`src/rtl/alu_pkg.sv`:
```
// Shared definitions for the pipelined ALU: opcode encodings, flag bit
// positions inside the packed flag vector, and a small opcode classifier.
package alu_pkg;

  localparam logic [2:0] OP_NOTA = 3'b000;
  localparam logic [2:0] OP_NOTB = 3'b001;
  localparam logic [2:0] OP_AND  = 3'b010;
  localparam logic [2:0] OP_OR   = 3'b011;
  localparam logic [2:0] OP_XOR  = 3'b100;
  localparam logic [2:0] OP_XNOR = 3'b101;
  localparam logic [2:0] OP_ADD  = 3'b110;
  localparam logic [2:0] OP_SUB  = 3'b111;

  // Bit positions of the flags inside a packed {v,z,n,c} vector.
  localparam int FLAG_C    = 0;
  localparam int FLAG_N    = 1;
  localparam int FLAG_Z    = 2;
  localparam int FLAG_V    = 3;
  localparam int NUM_FLAGS = 4;

  // True for the opcodes that go through the adder and produce c/v.
  function automatic logic is_arith(input logic [2:0] op);
    return (op == OP_ADD) || (op == OP_SUB);
  endfunction

endpackage

```
`src/rtl/alu_core.sv`:
```
// Combinational ALU datapath used by the second pipeline stage.
// Ports:
//   a, b    : operands (WIDTH bits)
//   op      : 3-bit opcode (see alu_pkg)
//   result  : operation result, modulo 2^WIDTH
//   c,n,z,v : carry / negative / zero / signed-overflow flags of result
module alu_core
  import alu_pkg::*;
#(
  parameter int WIDTH = 32
) (
  input  logic [WIDTH-1:0] a,
  input  logic [WIDTH-1:0] b,
  input  logic [2:0]       op,
  output logic [WIDTH-1:0] result,
  output logic             c,
  output logic             n,
  output logic             z,
  output logic             v
);

  logic             w_is_sub;
  logic             w_is_arith;
  logic [WIDTH-1:0] w_b_eff;
  logic [WIDTH:0]   w_sum;

  assign w_is_sub   = (op == OP_SUB);
  assign w_is_arith = is_arith(op);

  // Subtraction reuses the adder as A + ~B + 1, so carry=1 means no borrow.
  assign w_b_eff = w_is_sub ? ~b : b;
  assign w_sum   = {1'b0, a} + {1'b0, w_b_eff} + {{WIDTH{1'b0}}, w_is_sub};

  // Result multiplexer over the eight opcodes.
  always_comb begin
    result = {WIDTH{1'b0}};
    case (op)
      OP_NOTA: result = ~a;
      OP_NOTB: result = ~b;
      OP_AND:  result = a & b;
      OP_OR:   result = a | b;
      OP_XOR:  result = a ^ b;
      OP_XNOR: result = ~(a ^ b);
      OP_ADD:  result = w_sum[WIDTH-1:0];
      OP_SUB:  result = w_sum[WIDTH-1:0];
      default: result = {WIDTH{1'b0}};
    endcase
  end

  assign n = result[WIDTH-1];
  assign z = (result == {WIDTH{1'b0}});
  assign c = w_is_arith & w_sum[WIDTH];
  // Overflow: both adder inputs share a sign that the sum does not.
  assign v = w_is_arith & (a[WIDTH-1] == w_b_eff[WIDTH-1]) & (w_sum[WIDTH-1] != a[WIDTH-1]);

endmodule

```
`src/rtl/alu_pipe.sv`:
```
// Two-stage pipelined ALU with valid/ready handshakes on both sides,
// accumulator-chained operand A and sticky carry/overflow flags.
// Ports:
//   clk, reset_n         : clock, asynchronous active-low reset
//   in_valid/in_ready    : operand beat handshake (in_a, in_b, in_op, in_acc_sel)
//   out_valid/out_ready  : result beat handshake (out_result, out_c/n/z/v)
//   sticky_c, sticky_v   : OR of delivered c / v since the last clr_sticky
//   clr_sticky           : synchronous clear of the sticky flags (wins over a handshake)
module alu_pipe
  import alu_pkg::*;
#(
  parameter int WIDTH = 32
) (
  input  logic             clk,
  input  logic             reset_n,
  input  logic             in_valid,
  output logic             in_ready,
  input  logic [WIDTH-1:0] in_a,
  input  logic [WIDTH-1:0] in_b,
  input  logic [2:0]       in_op,
  input  logic             in_acc_sel,
  output logic             out_valid,
  input  logic             out_ready,
  output logic [WIDTH-1:0] out_result,
  output logic             out_c,
  output logic             out_n,
  output logic             out_z,
  output logic             out_v,
  output logic             sticky_c,
  output logic             sticky_v,
  input  logic             clr_sticky
);

  logic                 r_s1_valid;
  logic [WIDTH-1:0]     r_s1_a;
  logic [WIDTH-1:0]     r_s1_b;
  logic [2:0]           r_s1_op;
  logic                 r_s1_acc_sel;

  logic                 r_s2_valid;
  logic [WIDTH-1:0]     r_result;
  logic [NUM_FLAGS-1:0] r_flags;
  logic [WIDTH-1:0]     r_acc;
  logic                 r_sticky_c;
  logic                 r_sticky_v;

  logic                 w_s2_adv;
  logic                 w_in_hs;
  logic                 w_out_hs;
  logic [WIDTH-1:0]     w_core_a;
  logic [WIDTH-1:0]     w_core_result;
  logic [NUM_FLAGS-1:0] w_core_flags;

  assign w_s2_adv = r_s1_valid && (!r_s2_valid || out_ready);
  assign in_ready = !r_s1_valid || w_s2_adv;
  assign w_in_hs  = in_valid && in_ready;
  assign w_out_hs = r_s2_valid && out_ready;

  // The accumulator is written on the same edge the preceding beat leaves S1,
  // so a back-to-back chained beat already sees the fresh value here.
  assign w_core_a = r_s1_acc_sel ? r_acc : r_s1_a;

  alu_core #(
    .WIDTH (WIDTH)
  ) u_core (
    .a      (w_core_a),
    .b      (r_s1_b),
    .op     (r_s1_op),
    .result (w_core_result),
    .c      (w_core_flags[FLAG_C]),
    .n      (w_core_flags[FLAG_N]),
    .z      (w_core_flags[FLAG_Z]),
    .v      (w_core_flags[FLAG_V])
  );

  // Stage 1: capture operand beat on input handshake.
  always_ff @(posedge clk or negedge reset_n) begin
    if (!reset_n) begin
      r_s1_valid   <= 1'b0;
      r_s1_a       <= {WIDTH{1'b0}};
      r_s1_b       <= {WIDTH{1'b0}};
      r_s1_op      <= 3'b000;
      r_s1_acc_sel <= 1'b0;
    end else if (w_in_hs) begin
      r_s1_valid   <= 1'b1;
      r_s1_a       <= in_a;
      r_s1_b       <= in_b;
      r_s1_op      <= in_op;
      r_s1_acc_sel <= in_acc_sel;
    end else if (w_s2_adv) begin
      r_s1_valid   <= 1'b0;
    end
  end

  // Stage 2: register result, flags and accumulator; hold while stalled.
  always_ff @(posedge clk or negedge reset_n) begin
    if (!reset_n) begin
      r_s2_valid <= 1'b0;
      r_result   <= {WIDTH{1'b0}};
      r_flags    <= {NUM_FLAGS{1'b0}};
      r_acc      <= {WIDTH{1'b0}};
    end else if (w_s2_adv) begin
      r_s2_valid <= 1'b1;
      r_result   <= w_core_result;
      r_flags    <= w_core_flags;
      r_acc      <= w_core_result;
    end else if (w_out_hs) begin
      r_s2_valid <= 1'b0;
    end
  end

  // Sticky flags: accumulate delivered c/v; a clear on the same edge wins.
  always_ff @(posedge clk or negedge reset_n) begin
    if (!reset_n) begin
      r_sticky_c <= 1'b0;
      r_sticky_v <= 1'b0;
    end else if (clr_sticky) begin
      r_sticky_c <= 1'b0;
      r_sticky_v <= 1'b0;
    end else if (w_out_hs) begin
      r_sticky_c <= r_sticky_c | r_flags[FLAG_C];
      r_sticky_v <= r_sticky_v | r_flags[FLAG_V];
    end
  end

  assign out_valid  = r_s2_valid;
  assign out_result = r_result;
  assign out_c      = r_flags[FLAG_C];
  assign out_n      = r_flags[FLAG_N];
  assign out_z      = r_flags[FLAG_Z];
  assign out_v      = r_flags[FLAG_V];
  assign sticky_c   = r_sticky_c;
  assign sticky_v   = r_sticky_v;

endmodule

```
`config.mk`:
```
export PLATFORM = asap7
export DESIGN_NAME = alu_pipe
export DESIGN_NICKNAME = d
export VERILOG_FILES = /design/src/rtl/alu_pkg.sv /design/src/rtl/alu_core.sv /design/src/rtl/alu_pipe.sv
export SDC_FILE = /design/constraint.sdc
export NUM_CORES = 1
export LEC_CHECK = 0
export ABC_AREA = 1
export BUFFER_PORTS_ARGS = -buffer_cell BUFx2_ASAP7_75t_R
export CORE_ASPECT_RATIO = 1.5
export CORE_MARGIN = 1.2
export CORE_UTILIZATION = 30
export CORNER = WC
export CTS_BUF_LIST = BUFx16f_ASAP7_75t_R
export CTS_CLUSTER_SIZE = 28
export DETAILED_ROUTE_END_ITERATION = 10
export HOLD_SLACK_MARGIN = 6.0
export PLACE_DENSITY = 0.55
export RECOVER_POWER = 25
export SKIP_CTS_REPAIR_TIMING = 1
export SLEW_MARGIN = 20
export SYNTH_ARGS = -nofsm -noshare
export SYNTH_HDL_FRONTEND = slang
export SYNTH_SLANG_ARGS = --single-unit
```
`constraint.sdc`:
```
# times in ps, capacitances in fF
create_clock -name clk -period 1060 [get_ports clk]
set_input_delay 0 -clock clk [delete_from_list [all_inputs] [get_ports clk]]
set_output_delay 0 -clock clk [all_outputs]
set_load 1 [all_outputs]
```
`asap7_excerpts/config.mk`:
```
# Excerpt of asap7/config.mk
# The design's config.mk overrides what is set with ?=.
export DONT_USE_CELLS          = *x1p*_ASAP7* *xp*_ASAP7*
export DONT_USE_CELLS          += SDF* ICG*
export MIN_ROUTING_LAYER       ?= M2
export MIN_CLK_ROUTING_LAYER   ?= M4
export MAX_ROUTING_LAYER       ?= M7
```
`asap7_excerpts/tech.lef`:
```
# Excerpt of asap7/lef/asap7_tech_1x_201209.lef
LAYER M1
  TYPE ROUTING ;
  DIRECTION VERTICAL ;
  PITCH 0.036 ;
  WIDTH 0.018 ;
END M1
LAYER M2
  TYPE ROUTING ;
  DIRECTION HORIZONTAL ;
  WIDTH 0.018 ;
  PITCH 0.045 0.036 ;
END M2
LAYER M3
  TYPE ROUTING ;
  DIRECTION VERTICAL ;
  PITCH 0.036 ;
  WIDTH 0.018 ;
END M3
LAYER M4
  TYPE ROUTING ;
  DIRECTION HORIZONTAL ;
  PITCH 0.048 ;
  WIDTH 0.024 ;
END M4
LAYER M5
  TYPE ROUTING ;
  DIRECTION VERTICAL ;
  PITCH 0.048 ;
  WIDTH 0.024 ;
END M5
LAYER M6
  TYPE ROUTING ;
  DIRECTION HORIZONTAL ;
  PITCH 0.064 ;
  WIDTH 0.032 ;
END M6
LAYER M7
  TYPE ROUTING ;
  DIRECTION VERTICAL ;
  PITCH 0.064 ;
  WIDTH 0.032 ;
  TYPE ROUTING ;
  DIRECTION VERTICAL ;
END M7
# Excerpt of asap7/lef/asap7sc7p5t_28_R_1x_220121a.lef
SITE asap7sc7p5t
  CLASS CORE ;
  SIZE 0.054 BY 0.270 ;
END asap7sc7p5t
```
`asap7_excerpts/setRC.tcl`:
```
# Excerpt of asap7/setRC.tcl
# kohm/um and fF/um, for estimates until the routed wires are extracted.
set_layer_rc -layer M2 -resistance 4.62311E-02 -capacitance 1.84542E-01
set_layer_rc -layer M3 -resistance 3.63251E-02 -capacitance 1.53955E-01
set_layer_rc -layer M4 -resistance 2.03083E-02 -capacitance 1.89434E-01
set_layer_rc -layer M5 -resistance 1.93005E-02 -capacitance 1.71593E-01
set_layer_rc -layer M6 -resistance 1.18619E-02 -capacitance 1.76146E-01
set_layer_rc -layer M7 -resistance 1.25311E-02 -capacitance 1.47030E-01
set_wire_rc -signal -resistance 3.23151E-02 -capacitance 1.73323E-01
set_wire_rc -clock -resistance 5.13971E-02 -capacitance 1.44549E-01
```
`asap7_excerpts/cells.lib`:
```
/* Parts of the Liberty data used for synthesis and timing (excerpt, values as in the source). It
   holds, for a selection of cell families, the type with the most instances after synthesis of the
   first run. It also covers part of the worst setup path after layout of the first run. Some of
   that path's arcs have their delay table, with only the index points near the path's slews and
   loads. Further tables are examples, with their first few index points only. All files have the
   units and conditions of the first. Other cells, attributes and tables are omitted. */
/* asap7/lib/NLDM/asap7sc7p5t_AO_RVT_SS_nldm_211120.lib.gz */
library (asap7sc7p5t_AO_RVT_SS_nldm_211120) {
  delay_model : table_lookup;
  capacitive_load_unit (1,ff);
  leakage_power_unit : "1pW";
  time_unit : "1ps";
  voltage_unit : "1V";
  nom_temperature : 100;
  nom_voltage : 0.63;
  operating_conditions (PVT_0P63V_100C) {
    process : 1;
    temperature : 100;
    voltage : 0.63;
  }
  lu_table_template (delay_template_7x7_x1) {
    variable_1 : input_net_transition;
    variable_2 : total_output_net_capacitance;
  }
  cell (AOI21x1_ASAP7_75t_R) {
    area : 0.11664;
    leakage_power () {
      value : 1808.77;
    }
    pin (Y) {
      direction : output;
      function : "(!A1 * !B) + (!A2 * !B)";
      max_capacitance : 23.04;
      timing () {
        related_pin : "A2";
        timing_sense : negative_unate;
        timing_type : combinational;
        cell_fall (delay_template_7x7_x1) {
          index_1 ("40, 80, 160");
          index_2 ("2.88, 5.76");
          values ( \
            "29.6529, 42.3561", \
            "37.9724, 52.5828", \
            "50.2978, 68.5591" \
          );
        }
      }
    }
    pin (A1) {
      direction : input;
      capacitance : 1.02945;
      rise_capacitance : 1.02081;
      fall_capacitance : 1.02945;
    }
    pin (A2) {
      direction : input;
      capacitance : 0.885352;
      rise_capacitance : 0.885352;
      fall_capacitance : 0.883103;
    }
    pin (B) {
      direction : input;
      capacitance : 1.06635;
      rise_capacitance : 1.06635;
      fall_capacitance : 1.06424;
    }
  }
}
/* asap7/lib/NLDM/asap7sc7p5t_INVBUF_RVT_SS_nldm_220122.lib.gz */
library (asap7sc7p5t_INVBUF_RVT_SS_nldm_211120) {
  lu_table_template (delay_template_7x7_x1) {
    variable_1 : input_net_transition;
    variable_2 : total_output_net_capacitance;
  }
  cell (BUFx3_ASAP7_75t_R) {
    area : 0.08748;
    pin (Y) {
      direction : output;
      function : "A";
      max_capacitance : 92.16;
      timing () {
        related_pin : "A";
        timing_sense : positive_unate;
        timing_type : combinational;
        cell_rise (delay_template_7x7_x1) {
          index_1 ("40, 80");
          index_2 ("23.04, 46.08, 92.16");
          values ( \
            "81.7746, 131.14, 229.669", \
            "91.8163, 141.166, 239.709" \
          );
        }
      }
    }
    pin (A) {
      direction : input;
      capacitance : 0.587707;
      rise_capacitance : 0.587656;
      fall_capacitance : 0.587707;
    }
  }
  cell (INVx1_ASAP7_75t_R) {
    area : 0.04374;
    leakage_power () {
      value : 707.158;
    }
    pin (Y) {
      direction : output;
      function : "!A";
      max_capacitance : 46.08;
      timing () {
        related_pin : "A";
        timing_sense : negative_unate;
        timing_type : combinational;
        cell_rise (delay_template_7x7_x1) {
          index_1 ("5, 10, 20, 40");
          index_2 ("0.72, 1.44, 2.88");
          values ( \
            "9.93603, 14.6233, 23.8787", \
            "11.7055, 16.4251, 25.6911", \
            "15.21, 20.0288, 29.3156", \
            "20.1677, 26.8262, 36.9058" \
          );
        }
      }
    }
    pin (A) {
      direction : input;
      capacitance : 0.578766;
      rise_capacitance : 0.578766;
      fall_capacitance : 0.578112;
    }
  }
}
/* asap7/lib/NLDM/asap7sc7p5t_OA_RVT_SS_nldm_211120.lib.gz */
library (asap7sc7p5t_OA_RVT_SS_nldm_211120) {
  cell (OAI21x1_ASAP7_75t_R) {
    area : 0.11664;
    leakage_power () {
      value : 1909.21;
    }
    pin (Y) {
      direction : output;
      function : "(!A1 * !A2) + (!B)";
      max_capacitance : 46.08;
    }
    pin (A1) {
      direction : input;
      capacitance : 1.02824;
      rise_capacitance : 1.02824;
      fall_capacitance : 1.01848;
    }
    pin (A2) {
      direction : input;
      capacitance : 0.874367;
      rise_capacitance : 0.874367;
      fall_capacitance : 0.872499;
    }
    pin (B) {
      direction : input;
      capacitance : 1.16756;
      rise_capacitance : 1.16664;
      fall_capacitance : 1.16756;
    }
  }
}
/* asap7/lib/NLDM/asap7sc7p5t_SEQ_RVT_SS_nldm_220123.lib */
library (asap7sc7p5t_SEQ_RVT_SS_nldm_220123) {
  lu_table_template (delay_template_7x7) {
    variable_1 : input_net_transition;
    variable_2 : total_output_net_capacitance;
  }
  cell (DFFASRHQNx1_ASAP7_75t_R) {
    area : 0.37908;
    pin (QN) {
      direction : output;
      function : "IQN";
      max_capacitance : 46.08;
      timing () {
        related_pin : "CLK";
        timing_sense : non_unate;
        timing_type : rising_edge;
        cell_fall (delay_template_7x7) {
          index_1 ("10, 20");
          index_2 ("5.76, 11.52");
          values ( \
            "126.286, 158.988", \
            "129.978, 162.66" \
          );
        }
      }
    }
    pin (CLK) {
      direction : input;
      capacitance : 0.433982;
      rise_capacitance : 0.433982;
      fall_capacitance : 0.433396;
    }
    pin (D) {
      direction : input;
      capacitance : 0.527811;
      rise_capacitance : 0.527811;
      fall_capacitance : 0.521693;
    }
    pin (RESETN) {
      direction : input;
      capacitance : 0.704025;
      rise_capacitance : 0.704025;
      fall_capacitance : 0.701066;
    }
    pin (SETN) {
      direction : input;
      capacitance : 1.02641;
      rise_capacitance : 1.02641;
      fall_capacitance : 1.0259;
    }
    ff (IQN,IQNN) {
      clear : "!SETN";
      clocked_on : "CLK";
      next_state : "!D";
      preset : "!RESETN";
    }
  }
}
/* asap7/lib/NLDM/asap7sc7p5t_SIMPLE_RVT_SS_nldm_211120.lib.gz */
library (asap7sc7p5t_SIMPLE_RVT_SS_nldm_211120) {
  lu_table_template (delay_template_7x7_x1) {
    variable_1 : input_net_transition;
    variable_2 : total_output_net_capacitance;
  }
  power_lut_template (power_template_7x7_x1) {
    variable_1 : input_transition_time;
    variable_2 : total_output_net_capacitance;
  }
  cell (NAND2x1_ASAP7_75t_R) {
    area : 0.08748;
    leakage_power () {
      value : 1019.9;
    }
    pin (Y) {
      direction : output;
      function : "(!A) + (!B)";
      max_capacitance : 46.08;
      internal_power () {
        related_pin : "B";
        rise_power (power_template_7x7_x1) {
          index_1 ("5, 10");
          index_2 ("0.72, 1.44, 2.88");
          values ( \
            "0.154834, 0.159677, 0.1632", \
            "0.148475, 0.154539, 0.158739" \
          );
        }
      }
    }
    pin (A) {
      direction : input;
      capacitance : 0.924899;
      rise_capacitance : 0.924899;
      fall_capacitance : 0.89242;
    }
    pin (B) {
      direction : input;
      capacitance : 0.924444;
      rise_capacitance : 0.924352;
      fall_capacitance : 0.924444;
    }
  }
  cell (NAND3x1_ASAP7_75t_R) {
    area : 0.16038;
    pin (Y) {
      direction : output;
      function : "(!A) + (!B) + (!C)";
      max_capacitance : 46.08;
      timing () {
        related_pin : "B";
        timing_sense : negative_unate;
        timing_type : combinational;
        cell_fall (delay_template_7x7_x1) {
          index_1 ("20, 40");
          index_2 ("0.72, 1.44, 2.88");
          values ( \
            "15.9932, 19.2921, 25.5552", \
            "19.5837, 23.5777, 30.6529" \
          );
        }
      }
    }
    pin (A) {
      direction : input;
      capacitance : 1.2053;
      rise_capacitance : 1.2042;
      fall_capacitance : 1.2053;
    }
    pin (B) {
      direction : input;
      capacitance : 1.17111;
      rise_capacitance : 1.17111;
      fall_capacitance : 1.12726;
    }
    pin (C) {
      direction : input;
      capacitance : 1.11928;
      rise_capacitance : 1.11928;
      fall_capacitance : 1.06684;
    }
  }
  cell (NOR2x1_ASAP7_75t_R) {
    area : 0.08748;
    leakage_power () {
      value : 1352.53;
    }
    pin (Y) {
      direction : output;
      function : "(!A * !B)";
      max_capacitance : 46.08;
      internal_power () {
        related_pin : "B";
        rise_power (power_template_7x7_x1) {
          index_1 ("5, 10, 20");
          index_2 ("0.72, 1.44, 2.88");
          values ( \
            "0.179063, 0.181669, 0.1831", \
            "0.174262, 0.177388, 0.180003", \
            "0.170389, 0.172932, 0.176836" \
          );
        }
      }
    }
    pin (A) {
      direction : input;
      capacitance : 0.940205;
      rise_capacitance : 0.913092;
      fall_capacitance : 0.940205;
    }
    pin (B) {
      direction : input;
      capacitance : 0.955654;
      rise_capacitance : 0.955654;
      fall_capacitance : 0.953931;
    }
  }
}
```
* Cells and area after synthesis of the first run, for the excerpt's cell types
** Cells by type
- INVx1 :: count 224, area of all instances 9.798 um2
- NOR2x1 :: count 223, area of all instances 19.508 um2
- NAND2x1 :: count 200, area of all instances 17.496 um2
- AOI21x1 :: count 146, area of all instances 17.029 um2
- OAI21x1 :: count 134, area of all instances 15.630 um2
- DFFASRHQNx1 :: count 107, area of all instances 40.562 um2
- NAND3x1 :: count 46, area of all instances 7.377 um2
- BUFx3 :: count 8, area of all instances 0.700 um2
- types not in the excerpt (30) :: count 458, area of all instances 47.225 um2
- all cells :: count 1546, area of all instances 175.324 um2

* Cell delays on the worst setup path of the routed design of the first run
Loads are pin plus wire capacitance. Wire resistance can move a delay away from a plain table lookup.
** Start of the path
- Kind :: reg2reg
- Clock arrival at the launching flip-flop :: 73.5 ps
** Arcs
- DFFASRHQNx1 :: pins CLK to QN, edge in and out rise to fall, input wire delay 0.0 ps, slew at the input 18.4 ps, load 7.64 fF, cell delay 139.8 ps
- NOR2x2 :: pins B to Y, edge in and out fall to rise, input wire delay 0.5 ps, slew at the input 108.0 ps, load 3.74 fF, cell delay 41.6 ps
- BUFx3 :: pins A to Y, edge in and out rise to rise, input wire delay 0.2 ps, slew at the input 56.5 ps, load 39.33 fF, cell delay 116.6 ps
- NAND3x1 :: pins A to Y, edge in and out rise to fall, input wire delay 6.1 ps, slew at the input 206.9 ps, load 2.92 fF, cell delay 53.8 ps
- AND2x2 :: pins A to Y, edge in and out fall to fall, input wire delay 0.2 ps, slew at the input 72.5 ps, load 0.62 fF, cell delay 49.4 ps
- INVx1 :: pins A to Y, edge in and out fall to rise, input wire delay 0.0 ps, slew at the input 13.7 ps, load 1.51 fF, cell delay 18.1 ps
- FAx1 :: pins CI to CON, edge in and out rise to fall, input wire delay 0.1 ps, slew at the input 26.2 ps, load 1.87 fF, cell delay 37.3 ps
- NAND3x1 :: pins C to Y, edge in and out fall to rise, input wire delay 0.1 ps, slew at the input 61.0 ps, load 2.18 fF, cell delay 50.5 ps
- AOI21x1 :: pins A2 to Y, edge in and out rise to fall, input wire delay 0.1 ps, slew at the input 57.2 ps, load 3.26 fF, cell delay 34.9 ps
- AOI21x1 :: pins A2 to Y, edge in and out fall to rise, input wire delay 0.3 ps, slew at the input 44.2 ps, load 6.20 fF, cell delay 59.4 ps
- OAI21x1 :: pins A2 to Y, edge in and out rise to fall, input wire delay 1.2 ps, slew at the input 102.4 ps, load 3.40 fF, cell delay 44.3 ps
- XOR2x2 :: pins A to Y, edge in and out fall to rise, input wire delay 0.2 ps, slew at the input 53.2 ps, load 0.94 fF, cell delay 59.5 ps
- OAI21x1 :: pins A2 to Y, edge in and out rise to fall, input wire delay 0.1 ps, slew at the input 17.3 ps, load 1.89 fF, cell delay 19.4 ps
- NOR2x1 :: pins B to Y, edge in and out fall to rise, input wire delay 0.2 ps, slew at the input 46.8 ps, load 1.32 fF, cell delay 26.8 ps
- NAND3x1 :: pins B to Y, edge in and out rise to fall, input wire delay 0.1 ps, slew at the input 33.8 ps, load 1.03 fF, cell delay 20.1 ps
- NOR2x1 :: pins A to Y, edge in and out fall to rise, input wire delay 0.1 ps, slew at the input 21.7 ps, load 2.44 fF, cell delay 29.7 ps
- NAND2x1 :: pins B to Y, edge in and out rise to fall, input wire delay 0.6 ps, slew at the input 42.7 ps, load 1.11 fF, cell delay 20.7 ps
- OAI21x1 :: pins A1 to Y, edge in and out fall to rise, input wire delay 0.1 ps, slew at the input 22.6 ps, load 0.61 fF, cell delay 19.5 ps
** End of the path
- Arrival :: 925.4 ps
- Data required time :: 1097.0 ps
- Slack :: 171.7 ps

==> out/qor.csv, run 1 <==
metric;value;unit
htree_levels;3;
hold_path_class;input pin to flop;
dp_cells;1926;
final-hold-violation-count;0;
synth_comb_area_leader;simple AND/OR/NAND/NOR gates;
cts_buffer_depth;2;
r2r_slack;172;ps
dr_total_vias;14400;
grt_pass1_vias;12700;
cts_tree;done;
ys_seq_elements;107;
ant_nets;0;
criticalPathCategory;flop to flop;
dr_wl_m4;299;um
drt-m2-wl;1620;um
rsz0062_at_grt;no;
synth_ff_type;DFFASRHQNx1;
portBuffers;112;
final_area;205;sq um
grt_overflow;0;
avgSynthCellArea;0.113;sq um
path_max_fanout;29;
worstPathArrival;925;ps
fp.dieH;32.0;um
synth_most_common_cell;INVx1;
worst_slew_pin_slew;406;ps
fin_skew;11.9;ps
wl;4730;um
ys_warn_count;1;
ios;113;
die_area;709;sq um
crit_chain;NOR2x2 > BUFx3 > NAND3x1 > AND2x2 > INVx1 > FAx1 > NAND3x1 > AOI21x1 > AOI21x1 > OAI21x1 > XOR2x2 > OAI21x1 > NOR2x1 > NAND3x1 > NOR2x1 > NAND2x1 > OAI21x1;
fin_crit_sh;0.838;
syn_inst;1546;
grt_max_degree;65;
synth_compound_area_frac;0.298;
cp.depth;17;
cp_top_family;simple AND/OR/NAND/NOR gates;
violations;slew limit;
grt.total_usage;0.0791;
place_ws;179;ps
synth_seq_area_share;0.231;
place_congestion;0.592;
synth_commonest_cells;INVx1, NOR2x1, NAND2x1;
via_per_inst;6.80;
start_util;0.303;
drive_gt1_frac;0.242;
synth_xor_area_frac;0.0394;
r2r-start;r_s1_op[1];
drt_iter0_drc;210;
dr.pass1.iters;4;
clk_latency;78;ps
placed_area;190;sq um
cts_inserted_buffers;9;
finalNonFillerCells;2113;
crit_path_max_incr_delay;140;ps
grt_pass1_wl;6990;um
cts_sinks;107;
crit_end;r_flags[2];
core_area;578;sq um
fin_ws;172;ps
fin_crit;888;ps
area_growth;17.2;%
syn-cell-area;175;sq um
ctsRootBufferMaster;BUFx16f;
maxCapViolations;0;
die_w;22.1;um
max_slew_margin;-0.268;
fmax;1130;MHz
power_density;3440;nW/um^2
vdd_drop_max;1.02;mV
finalSetupTns;0;ps
startpoint_type;flop;
setup_viol;0;
worstSetupStartpoint;r_s1_op[1];
maxSlewViolCount;109;
wl_m3;2630;um
crit_slowest_cell;DFFASRHQNx1;
reg2reg_depth;17;
diodes;0;
cp.buffers_inverters;2;
leakagePower;1910;nW
synthAdderAreaFrac;0.00191;
hpwl;3800;um
cp_data_required_time;1097;ps
synth_area_leader_cell;DFFASRHQNx1;
nets;1966;
worstSetupEndpointType;flop;
async_flop_share;1.00;
status;finished, violations left;
yosys.area.top_type_share;0.231;
drc;0;
yosys.area_share.simple;0.329;
ys_top_cells_by_area;DFFASRHQNx1, NOR2x1, NAND2x1, AOI21x1, OAI21x1;
rows;109;
ys_types;38;
wl_per_cell;2.24;um
clkTransAtPathRegs;19;ps
r2r_end;r_flags[2];
==> stage by stage <==
stage | hold slack [ps] | util | power (W)
2_1_floorplan | -28.2 | - | 0.000534
3_3_place_gp | 17.4 | 0.327 | 0.000608
3_5_place_dp | 18.8 | 0.328 | 0.000610
4_1_cts | -61.7 | 0.334 | 0.000697
5_1_grt | 5.44 | 0.355 | 0.000737
6_report | 6.41 | 0.355 | 0.000706
==> registers in the layout, summed over array words and instances, names as in the netlist <==
signal,cells
out_valid,1
r_acc,31
r_s1_acc_sel,1
r_flags,4
sticky_v,1
r_s1_b,32
r_s1_op,3
r_s1_valid,1
r_s1_a,32
sticky_c,1
==> where the power goes <==
part / internal (W) / leakage [nW] / switching, W
Sequential: 0.000113 / 249 / 0.0000257
Combinational: 0.000183 / 1590 / 0.000297
Clock: 0.0000472 / 70.0 / 0.0000376
Total: 0.000344 / 1910 / 0.000360
==> layout make-up <==
type / count / area (sq um)
clock buffers: 9 / 2.89
clock inverters: 5 / 0.408
fillers: 2851 / 373
inverters: 231 / 10.2
multi-input cells: 1123 / 117
flip-flops and latches: 107 / 40.6
well taps: 218 / 6.36
tie cells: 107 / 4.68
repair buffers: 313 / 23.2
==> worst reg2reg max path, delay by kind of cell (launching register included) <==
kind / cells / stage delay [ps]
xor gates and xnor gates: 1 / 60
AOI/OAI and AO/OA: 5 / 179
adders and majority gates: 1 / 37
and+or+nand+nor: 8 / 301
buffers and inverters: 2 / 135
DFF: 1 / 140
==> per-layer routing <==
layer / share of wire / global-route usage
M7: 0 / 0
M6: 0 / 0
M5: 0.038 / 0.0239
M4: 0.063 / 0.0136
M3: 0.56 / 0.182
M2: 0.34 / 0.160
==> logic make-up after synthesis <==
logic type / count (synthesis)
simple gates: 598
compound gates: 480
buf+inv: 315
flops: 107
xor+xnor: 43
fa+ha+maj: 2
other cells: 1
==> how the worst min path moves through the flow <==
| stage | start | endpoint | slack (ps) | cells after the start |
|---|---|---|---|---|
| finish | in_a[8] | r_s1_a[8] | 6 | 4 |
| global route | in_a[0] | r_s1_a[0] | 5 | 4 |
| CTS | clr_sticky | sticky_c | -62 | 2 |
| detailed placement | clr_sticky | sticky_c | 19 | 2 |
| global placement | clr_sticky | sticky_c | 17 | 2 |
| floorplan | reset_n | out_valid | -28 | 0 |
==> cell usage in the layout, fill, tap and decap left out, drive strengths merged, types with 2 or more instances in the layout <==
master	netlist	routed
AO21	140	140
OR5	4	4
TIEHI	1	107
NOR2	228	228
XOR2	42	42
BUF	84	322
NAND3	47	47
NOR3	6	6
INV	231	236
AND3	15	15
OA21	20	20
OR3	17	17
OAI21	134	134
OR4	9	9
AOI211	2	2
AOI21	146	146
AO22	2	2
AO32	15	15
OA211	4	4
NAND2	208	208
DFFASRHQN	107	107
AOI22	15	15
AND2	36	36
OR2	6	6
AND4	22	22
(Power assumes the default switching activity.)
==> run 2, diff against run 1 <==
Settings changed: ABC_AREA 1 to 0, PLACE_DENSITY 0.55 to 0.56.
Clock period 1060 ps to 760 ps, I/O delays scaled along.
==> run 2 against run 1 <==
  * The flow finishes with violations (slew limit, setup timing)
  * Synthesized cell count is 4.3% lower
  * Register-to-register slack worse by 300 ps
  * Die area rose by 2.8%
  * Non-clock buffer count up 292
  * Power increased by 56%
  * First-iteration DRC count is 53% higher
  * Cell count grew 9.0%
  * Fmax increased by 0.16%
  * Sequential power is 22% higher
  * Critical path type unchanged
  * Largest power group unchanged
==> out/qor.csv, run 2 <==
metric;value;unit;change
dr.pass1.iters;4;;unchanged
path_max_fanout;33;;+14%
syn-cell-area;181;sq um;+3.1%
fin_ws;-127;ps;-299 ps
wl_m3;3450;um;+31%
hp-start;in_b[9];;
htree_levels;3;;unchanged
wl_per_cell;2.52;um;+13%
fin_crit_sh;1.17;;+0.329
dr_total_vias;16400;;+14%
grt.total_usage;0.0940;;+0.0148
max_slew_margin;-0.484;;-0.216
fin_crit;887;ps;-1.43 ps
synth_ff_type;DFFASRHQNx1;;
ys_warn_count;1;;unchanged
pwr-share-clk;0.120;;about the same
synth_commonest_cells;AO21x1, NAND2x1, AND2x2;;
mostFrequentLayoutCells;BUFx2, AO21x1, NAND2x1;;
place_ws;-144;ps;-323 ps
grt_overflow;0;;unchanged
cp_data_required_time;799;ps;-298 ps
maxSlewViolCount;109;;unchanged
maxCapViolations;0;;unchanged
reg_top3;r_s1_a: 32 flops, r_s1_b: 32 flops, r_acc: 31 flops;;
p_switching;0.000450;W;+25%
drc;0;;unchanged
dr_wl_m4;303;um;+1.3%
worstPathArrival;926;ps;about the same
leakagePower;2430;nW;+28%
fmax;1130;MHz;+0.16%
ant_nets;0;;unchanged
die_area;728;sq um;+2.8%
fin_skew;7.54;ps;-4.38 ps
ios;113;;unchanged
clk_latency;75;ps;-3 ps
ys_top_cells_by_area;DFFASRHQNx1, XNOR2x2, AO21x1, NAND2x1, AND2x2;;
cts_tree;done;;
ys_types;47;;+24%
place_congestion;0.640;;+8.3%
die_w;22.4;um;+1.4%
comb_power_share;0.726;;+0.044
area_growth;28.4;%;
diodes;0;;unchanged
async_flop_share;1.00;;unchanged
status;finished, violations left;;
cts_sinks;107;;unchanged
syn_inst;1480;;-4.3%
fp.dieH;32.5;um;+1.4%
power_density;4740;nW/um^2;+38%
startpoint_type;flop;;
ctsRootBufferMaster;BUFx16f;;
cts_buffer_depth;2;;unchanged
synth_most_common_cell;AO21x1;;
core_area;593;sq um;+2.6%
grt_max_degree;62;;-4.6%
total_power;0.00110;W;+56%
ys_seq_elements;107;;unchanged
hold_path_class;input pin to flop;;
setup_viol;17;;+17
swShare;0.409;;-0.101
via_per_inst;7.11;;+4.6%
hpwl;4650;um;+22%
crit_end;r_flags[2];;
worstSetupEndpointType;flop;;
grt_pass1_vias;14400;;+14%
avgSynthCellArea;0.122;sq um;+7.7%
drt-m2-wl;1820;um;+12%
hold_ws;3.67;ps;-2.73 ps
drive_gt1_frac;0.526;;+0.284
portBuffers;112;;unchanged
clkTransAtPathRegs;23;ps;+4 ps
start_util;0.305;;+0.00149
p_seq_frac;0.154;;-0.043
synth_seq_area_share;0.224;;-0.00692
criticalPathCategory;flop to flop;;
wl;5810;um;+23%
rsz0062_at_grt;yes;;
r2r_end;r_flags[2];;
r2r_slack;-127;ps;-299 ps
vdd_drop_max;1.63;mV;+59%
violations;slew limit, setup timing;;
reg2reg_depth;17;;unchanged
final_common_cell;BUFx2;;
nets;2153;;+9.5%
synth_area_leader_cell;DFFASRHQNx1;;
drt_iter0_drc;322;;+53%
final-hold-violation-count;0;;unchanged
final_util;0.391;;+0.0357
worst_slew_pin_slew;475;ps;+69.2 ps
yosys.area.top_type_share;0.224;;-0.00692
r2r-start;r_s1_acc_sel;;
intPower;0.000647;W;+88%
worstSetupStartpoint;r_s1_acc_sel;;
grt_pass1_wl;8340;um;+19%
cts_inserted_buffers;9;;unchanged
rows;110;;+0.92%
-- run 2: power groups by stage --
stage	Combinational (W)	Sequential, W	Clock [W]
2_1_floorplan	0.000568	0.000168	0
3_3_place_gp	0.000766	0.000171	0
3_5_place_dp	0.000771	0.000171	0
4_1_cts	0.000774	0.000169	0.000134
5_1_grt	0.000828	0.000171	0.000138
6_report	0.000798	0.000169	0.000132
-- run 2: metrics by stage --
stage / instance area, sq um / TNS, ps / std cells
4_1_cts: 220 / -1303 / 2148
2_1_floorplan: 186 / -281 / 1586
3_3_place_gp: 216 / -1056 / 2132
5_1_grt: 232 / -1165 / 2304
6_report: 232 / -830 / 2304
3_5_place_dp: 216 / -1155 / 2132
-- run 2: kinds of logic after synthesis --
logic type                 count (synthesis)  share of synthesized area
DFF                                      107                      0.224
AOI/OAI and AO/OA                        468                      0.288
and+or+nand+nor                          525                      0.261
buffers and inverters                    213                     0.0805
xor gates and xnor gates                 148                      0.132
adders and majority gates                 18                     0.0135
other                                      1                   0.000242
-- run 2: worst min path at each step --
| stage | endpoint | slack [ps] | depth (start not counted) |
|---|---|---|---|
| 6_report | r_s1_b[9] | 4 | 4 |
| 5_1_grt | r_s1_a[30] | 5 | 4 |
| 4_1_cts | sticky_v | -68 | 2 |
| 3_5_place_dp | sticky_v | 19 | 2 |
| 3_3_place_gp | sticky_c | 18 | 2 |
| 2_1_floorplan | out_valid | -28 | 0 |
-- run 2: critical path, stage by stage (launching register included) --
cell and delay (ps):
DFFASRHQNx1 99, BUFx6f 42, BUFx10 50, NAND2x2 25, OA21x2 55, XNOR2x1 47
BUFx3 37, OR3x1 40, NAND2x1 19, AO221x1 57, AO221x2 65, BUFx3 36
OA211x2 49, OR3x1 59, AND3x1 32, OR3x1 56, AOI211x1 33, AO32x1 42
-- run 2: cell type report --
cell class | instances | area [sq um]
Multi-Input combinational cell | 1159 | 126
Tap cell | 220 | 6.42
Fill cell | 3093 | 361
Tie cell | 107 | 4.68
Timing Repair Buffer | 605 | 46.2
Clock inverter | 7 | 1.22
Clock buffer | 9 | 2.89
Sequential cell | 107 | 40.6
Inverter | 90 | 4.01
-- run 2: layer usage --
layer | share of wire | GRT usage | up-vias
M1 | - | - | 6208
M2 | 0.31 | 0.166 | 9207
M3 | 0.59 | 0.236 | 806
M4 | 0.052 | 0.0131 | 162
M5 | 0.040 | 0.0322 | 2
M6 | 0 | 0 | 2
M7 | 0 | 0 | -
